==> src/rtl/cpu_sel_pkg.sv <==
// cpu_sel_pkg
// Shared definitions for the register/operation select path. The select
// decoder and the one-hot to binary encoder both pull their widths, the
// select vector and code types, and the "nothing selected" code from here,
// so the two ends of the select bus cannot drift apart.
//
// Contents:
//   OH_W, BIN_W, CNT_W  default widths (one-hot vector, code, error counter)
//   sel_onehot_t        one-hot select vector
//   sel_code_t          binary select code (0 = nothing selected)
//   CODE_NONE           code for an all-zero select vector
//   occ_state_t         occupancy of the encoder's 2-entry output buffer
package cpu_sel_pkg;

    localparam int OH_W  = 20;
    localparam int BIN_W = 5;
    localparam int CNT_W = 8;

    typedef logic [OH_W-1:0]  sel_onehot_t;
    typedef logic [BIN_W-1:0] sel_code_t;

    // Code 0 is reserved for "no bit set"; bit k maps to code k+1.
    localparam sel_code_t CODE_NONE = '0;

    typedef enum logic [1:0] {
        OCC_EMPTY = 2'd0,
        OCC_ONE   = 2'd1,
        OCC_TWO   = 2'd2
    } occ_state_t;

endpackage

==> src/rtl/onehot_prio_enc.sv <==
// onehot_prio_enc
// Purely combinational lowest-index priority encoder with multi-hot detect.
// An all-zero vector gives code 0; otherwise the lowest set bit k gives
// code k+1. err flags a vector with two or more bits set.
//
// Ports:
//   onehot  in   OH_W   select vector to encode
//   code    out  BIN_W  encoded value
//   err     out  1      more than one bit set
module onehot_prio_enc #(
    parameter int OH_W  = cpu_sel_pkg::OH_W,
    parameter int BIN_W = cpu_sel_pkg::BIN_W
) (
    input  logic [OH_W-1:0]  onehot,
    output logic [BIN_W-1:0] code,
    output logic             err
);
    import cpu_sel_pkg::*;

    // Scanning from the top down lets the lowest set bit win the last write.
    // v & (v - 1) clears the lowest set bit, so anything left means multi-hot.
    always_comb begin
        code = BIN_W'(CODE_NONE);
        for (int k = OH_W - 1; k >= 0; k--) begin
            if (onehot[k]) begin
                code = BIN_W'(k + 1);
            end
        end
        err = |(onehot & (onehot - OH_W'(1)));
    end

endmodule

==> src/rtl/onehot_to_binary_enc.sv <==
// onehot_to_binary_enc
// Compresses the control unit's one-hot select vector into its binary code
// for the trace/debug and writeback-index paths. Words are encoded at the
// input transfer and held in a 2-entry FIFO so that backpressure on the
// output never drops a word. Multi-hot vectors are encoded to their lowest
// set bit and flagged with out_err.
//
// Optional build macro: ONEHOT_ENC_ERRCNT_EN adds err_count, a saturating
// count of accepted multi-hot words (cleared only by reset).
//
// Ports:
//   clk        in   1      rising-edge clock
//   reset      in   1      asynchronous active-high reset
//   in_valid   in   1      in_onehot is presented
//   in_ready   out  1      a word can be accepted this cycle
//   in_onehot  in   OH_W   one-hot select vector
//   out_valid  out  1      out_code/out_err hold a result
//   out_ready  in   1      consumer takes the result this cycle
//   out_code   out  BIN_W  encoded value of the head word
//   out_err    out  1      head word was multi-hot
//   err_count  out  CNT_W  saturating multi-hot count (macro only)
module onehot_to_binary_enc #(
    parameter int OH_W  = cpu_sel_pkg::OH_W,
    parameter int BIN_W = cpu_sel_pkg::BIN_W
`ifdef ONEHOT_ENC_ERRCNT_EN
    ,
    parameter int CNT_W = cpu_sel_pkg::CNT_W
`endif
) (
    input  logic             clk,
    input  logic             reset,
    input  logic             in_valid,
    output logic             in_ready,
    input  logic [OH_W-1:0]  in_onehot,
    output logic             out_valid,
    input  logic             out_ready,
    output logic [BIN_W-1:0] out_code,
    output logic             out_err
`ifdef ONEHOT_ENC_ERRCNT_EN
    ,
    output logic [CNT_W-1:0] err_count
`endif
);
    import cpu_sel_pkg::*;

    occ_state_t       state_q, state_d;
    logic [BIN_W-1:0] head_code_q, head_code_d;
    logic             head_err_q, head_err_d;
    logic [BIN_W-1:0] tail_code_q, tail_code_d;
    logic             tail_err_q, tail_err_d;

    logic [BIN_W-1:0] enc_code;
    logic             enc_err;
    logic             in_fire;
    logic             out_fire;

    onehot_prio_enc #(
        .OH_W  (OH_W),
        .BIN_W (BIN_W)
    ) u_prio_enc (
        .onehot (in_onehot),
        .code   (enc_code),
        .err    (enc_err)
    );

    // Handshake flags come straight from the occupancy register, so there is
    // no combinational path from out_ready back to in_ready.
    assign in_ready  = (state_q != OCC_TWO);
    assign out_valid = (state_q != OCC_EMPTY);
    assign out_code  = head_code_q;
    assign out_err   = head_err_q;

    // in_valid gates every use of the encoder result, so an undriven
    // in_onehot while idle never reaches the buffer.
    assign in_fire  = in_valid && in_ready;
    assign out_fire = out_valid && out_ready;

    // Buffer control: the head entry always drives the outputs. A pop from
    // TWO shifts the tail into the head; a push while ONE lands in the tail
    // unless the head leaves in the same cycle, in which case it replaces the
    // head directly. Vacated entries are cleared to keep the outputs quiet.
    always_comb begin
        state_d     = state_q;
        head_code_d = head_code_q;
        head_err_d  = head_err_q;
        tail_code_d = tail_code_q;
        tail_err_d  = tail_err_q;
        case (state_q)
            OCC_EMPTY: begin
                if (in_fire) begin
                    head_code_d = enc_code;
                    head_err_d  = enc_err;
                    state_d     = OCC_ONE;
                end
            end
            OCC_ONE: begin
                if (in_fire && out_fire) begin
                    head_code_d = enc_code;
                    head_err_d  = enc_err;
                end else if (in_fire) begin
                    tail_code_d = enc_code;
                    tail_err_d  = enc_err;
                    state_d     = OCC_TWO;
                end else if (out_fire) begin
                    head_code_d = BIN_W'(CODE_NONE);
                    head_err_d  = 1'b0;
                    state_d     = OCC_EMPTY;
                end
            end
            OCC_TWO: begin
                if (out_fire) begin
                    head_code_d = tail_code_q;
                    head_err_d  = tail_err_q;
                    tail_code_d = BIN_W'(CODE_NONE);
                    tail_err_d  = 1'b0;
                    state_d     = OCC_ONE;
                end
            end
            default: begin
                state_d = OCC_EMPTY;
            end
        endcase
    end

    // Buffer and occupancy registers; reset discards anything in flight.
    always_ff @(posedge clk or posedge reset) begin
        if (reset) begin
            state_q     <= OCC_EMPTY;
            head_code_q <= BIN_W'(CODE_NONE);
            head_err_q  <= 1'b0;
            tail_code_q <= BIN_W'(CODE_NONE);
            tail_err_q  <= 1'b0;
        end else begin
            state_q     <= state_d;
            head_code_q <= head_code_d;
            head_err_q  <= head_err_d;
            tail_code_q <= tail_code_d;
            tail_err_q  <= tail_err_d;
        end
    end

`ifdef ONEHOT_ENC_ERRCNT_EN
    logic [CNT_W-1:0] err_count_q, err_count_d;

    // Counted at acceptance, not at output, and held at all-ones once full.
    always_comb begin
        err_count_d = err_count_q;
        if (in_fire && enc_err && (err_count_q != {CNT_W{1'b1}})) begin
            err_count_d = err_count_q + CNT_W'(1);
        end
    end

    always_ff @(posedge clk or posedge reset) begin
        if (reset) begin
            err_count_q <= '0;
        end else begin
            err_count_q <= err_count_d;
        end
    end

    assign err_count = err_count_q;
`endif

endmodule

==> config.mk <==
export PLATFORM = asap7
export DESIGN_NAME = onehot_to_binary_enc
export DESIGN_NICKNAME = d
export VERILOG_FILES = /design/src/rtl/cpu_sel_pkg.sv /design/src/rtl/onehot_prio_enc.sv /design/src/rtl/onehot_to_binary_enc.sv
export SDC_FILE = /design/constraint.sdc
export NUM_CORES = 1
export LEC_CHECK = 0
export BUFFER_PORTS_ARGS = -buffer_cell BUFx2_ASAP7_75t_R
export CAP_MARGIN = 10
export CORE_MARGIN = 1
export CORE_UTILIZATION = 59
export CORNER = WC
export DETAILED_ROUTE_END_ITERATION = 10
export GPL_TIMING_DRIVEN = 0
export PLACE_DENSITY = 0.95
export SLEW_MARGIN = 5
export SYNTH_ARGS = -nofsm -noshare
export SYNTH_HDL_FRONTEND = slang
export SYNTH_HIERARCHICAL = 1
export SYNTH_MINIMUM_KEEP_SIZE = 0
export SYNTH_SLANG_ARGS = --single-unit
==> constraint.sdc <==
# times in ps, capacitances in fF
create_clock -name clk -period 1486 [get_ports clk]
set_input_delay 445.8 -clock clk [delete_from_list [all_inputs] [get_ports clk]]
set_output_delay 445.8 -clock clk [all_outputs]
set_load 2 [all_outputs]
==> impl_metrics.py <==
metrics = {
    "outcome": {
        "status": "finished clean",
    },
    "route": {
        "vias": 1713,
        "drc": 0,
        "totalWireLength_um": 380,
        "vias_per_cell": 6.94,
        "antenna_left": 0,
        "wire_per_inst_um": 1.54,
        "first_pass_iters": 4,
        "detail_route.iter0.violations": 72,
    },
    "clock_tree": {
        "post-cts-setup-buffers": 0,
        "cts_buffers": 3,
        "cts.clk_slew.worst_paths_ps": 39,
        "cts_max_path_buffers": 2,
        "cts_tree": "done",
        "root_buffer": "BUFx2",
        "clock_latency_ps": 62,
        "cts_sinks": 14,
        "post_cts_resized": 0,
        "htreeDepth": 1,
        "postCtsHoldBufs": 0,
    },
    "timing": {
        "period_share_pct": 60.5,
        "slew_violations": 0,
        "finalCriticalPeriod_ps": 899,
        "slew_headroom_pct": 44.3,
        "setup_violations": 0,
        "max_freq_ghz": 1.11,
        "rsz0062_at_grt": "false",
        "fin_tns_setup_ps": 0,
        "clock_skew_ps": 5.00,
        "finalHoldViolations": 0,
        "worstMarginPinSlew_ps": 178,
    },
    "hold_path": {
        "hold_start": "tail_code_q[4]",
        "worstHoldEndpoint": "tail_code_q[4]",
        "hp-class": "flop to flop",
        "whs_path_depth": 3,
    },
    "layout": {
        "fill_cells": 165,
        "finalNetCount": 232,
        "final_util_pct": 76.9,
        "diodes": 0,
        "drive_above_1_share_pct": 44.0,
        "area_growth_pct": 23.4,
    },
    "synth": {
        "yosys_warnings": 33,
        "synth_top_area_share_pct": 28.3,
        "synth_top_cells_by_area": "DFFASRHQNx1 28%, AO32x1 8.1%, OA21x2 7.1%, AO21x1 5.6%, INVx1 5.6%",
        "synth.distinct_cells": 32,
        "yosysSeqAreaShare_pct": 28.3,
        "synth_area_um2": 18.7,
        "netlist.top_cell.by_area": "DFFASRHQNx1",
        "synth_area_per_cell_um2": 0.118,
        "netlist_instances": 159,
        "synth-seq-cells": 14,
    },
    "worst_setup_path": {
        "crit_path_start_kind": "input pin",
        "end_kind": "flop",
        "worstSetupStartpoint": "in_onehot[0]",
        "crit_required_ps": 1544,
        "worst_ep_arrival_time_ps": 957,
        "crit-reg2reg-launch": "state_q[0]",
        "reg2reg_setup_slack_ps": 1119,
        "r2r_cells": 5,
        "worstSetupPathType": "input pin to flop",
        "critPathMaxFanout": 7,
        "r2r_end": "tail_code_q[0]",
    },
    "global_route": {
        "grt_pass1_vias": 1607,
        "grt_start_max_net_pins": 15,
        "grt_usage_pct": 8.27,
        "grt_pass1_wl_um": 643,
        "grt_overflow": 0,
    },
    "power_and_ir_drop": {
        "leakagePower_nw": 245,
        "ir_drop_v": 0.00122,
        "power.density_nw_per_um2": 1410,
    },
    "floorplanning": {
        "die_y_um": 7.63,
        "ios": 32,
        "die_w_um": 7.63,
        "core.rowCount": 20,
        "start_util_pct": 62.3,
        "core_um2": 30.0,
        "die-area_um2": 58.2,
    },
    "run": {
        "max_cap_violations": 0,
    },
    "placement": {
        "port_buffers": 31,
        "gp_congestion": 0.514,
        "place_hpwl_um": 309,
    },
}
layout make-up:
type	instances	area (um^2)	share of cell area (%)
timing repair buffer	31	2.26	9.78
buffer	9	0.816	3.53
clock buffer	4	0.394	1.70
multi-input combinational	108	11.3	48.9
sequential	14	5.31	23.0
tap	40	1.17	5.05
tie	14	0.612	2.65
inverter	27	1.25	5.43
stage by stage:
step	instances	hold slack, ps	cell area [um^2]	power [mW]	worst slack, ps
after floorplan	172	121	19.3	0.0224	582
after global placement	243	125	22.7	0.0261	520
after detailed placement	243	125	22.7	0.0265	519
after CTS	247	124	23.1	0.0325	588
after global routing	247	129	23.1	0.0337	583
final	247	125	23.1	0.0325	587
cell families (layout without fill, tap and decap cells):
kind of cell | after synthesis | after routing | share of synthesized area, %
buffers and inverters | 36 | 71 | 11.1
AO/OA/AOI/OAI | 60 | 60 | 35.5
flip-flops | 14 | 14 | 28.3
other | 1 | 14 | 0.234
AND/OR/NAND/NOR | 45 | 45 | 22.7
adder cells (fa/ha/maj) | 3 | 3 | 2.10
synthesized netlist by cell type:
library cell,instances
AND2x2,3
AND2x4,1
AND3x1,1
AND3x4,1
AO21x1,12
AO21x2,6
AO221x1,1
AO222x2,1
AO22x1,1
AO31x2,1
AO32x1,13
AOI21x1,2
AOI22x1,1
BUFx2,2
BUFx3,6
BUFx6f,1
DFFASRHQNx1,14
INVx1,24
INVx2,1
INVx3,2
MAJx2,3
NAND2x1,3
NOR2x1,9
OA211x2,7
OA21x2,13
OAI21x1,1
OAI22x1,1
OR2x2,8
OR3x1,11
OR4x1,6
OR5x1,2
TIEHIx1,1
layer usage:
layer  vias up  GRT usage (%)  wire (um)
M4          27           2.90         45
M1         657              -          -
M3         131           17.4        190
M2         898           17.2        121
M6           0              0          0
M7           -              0          0
M5           0           2.81         23
worst max-delay path by stage:
stage | to | cells after the start
6_report | out_err | 9
5_1_grt | out_err | 9
4_1_cts | out_err | 9
3_5_place_dp | out_err | 9
3_3_place_gp | out_err | 9
2_1_floorplan | out_err | 8
state kept, by name, indices dropped and copies added, names as in the netlist:
| name | flops |
|---|---|
| tail_code_q | 5 |
| tail_err_q | 1 |
| state_q | 2 |
| out_code | 5 |
| out_err | 1 |
report_power, final:
group          leakage [nW]  internal [mW]  total [mW]  switching (mW)
combinational           209        0.00803      0.0160         0.00777
clock                  6.13        0.00338     0.00615         0.00277
sequential             29.3        0.00947      0.0104        0.000876
total                   245         0.0209      0.0325          0.0114
worst max-delay path: stages:
cell    delay [ps]
BUFx2           37
OR5x1           96
OR4x1           82
AO32x1          53
OR5x1           66
OR4x1           65
OA21x2          30
AO32x1          45
AO21x2          36
cells in the final DEF, fill, tap and decap left out, types with 2 or more instances in the layout:
| master | count |
|---|---|
| AND2x2 | 3 |
| AO21x1 | 12 |
| AO21x2 | 6 |
| AO32x1 | 13 |
| AOI21x1 | 2 |
| BUFx2 | 36 |
| BUFx3 | 6 |
| DFFASRHQNx1 | 14 |
| INVx1 | 24 |
| INVx3 | 2 |
| MAJx2 | 3 |
| NAND2x1 | 3 |
| NOR2x1 | 9 |
| OA211x2 | 7 |
| OA21x2 | 13 |
| OR2x2 | 8 |
| OR3x1 | 11 |
| OR4x1 | 6 |
| OR5x1 | 2 |
| TIEHIx1 | 14 |
No activity file was read; power rests on OpenSTA's default activity.
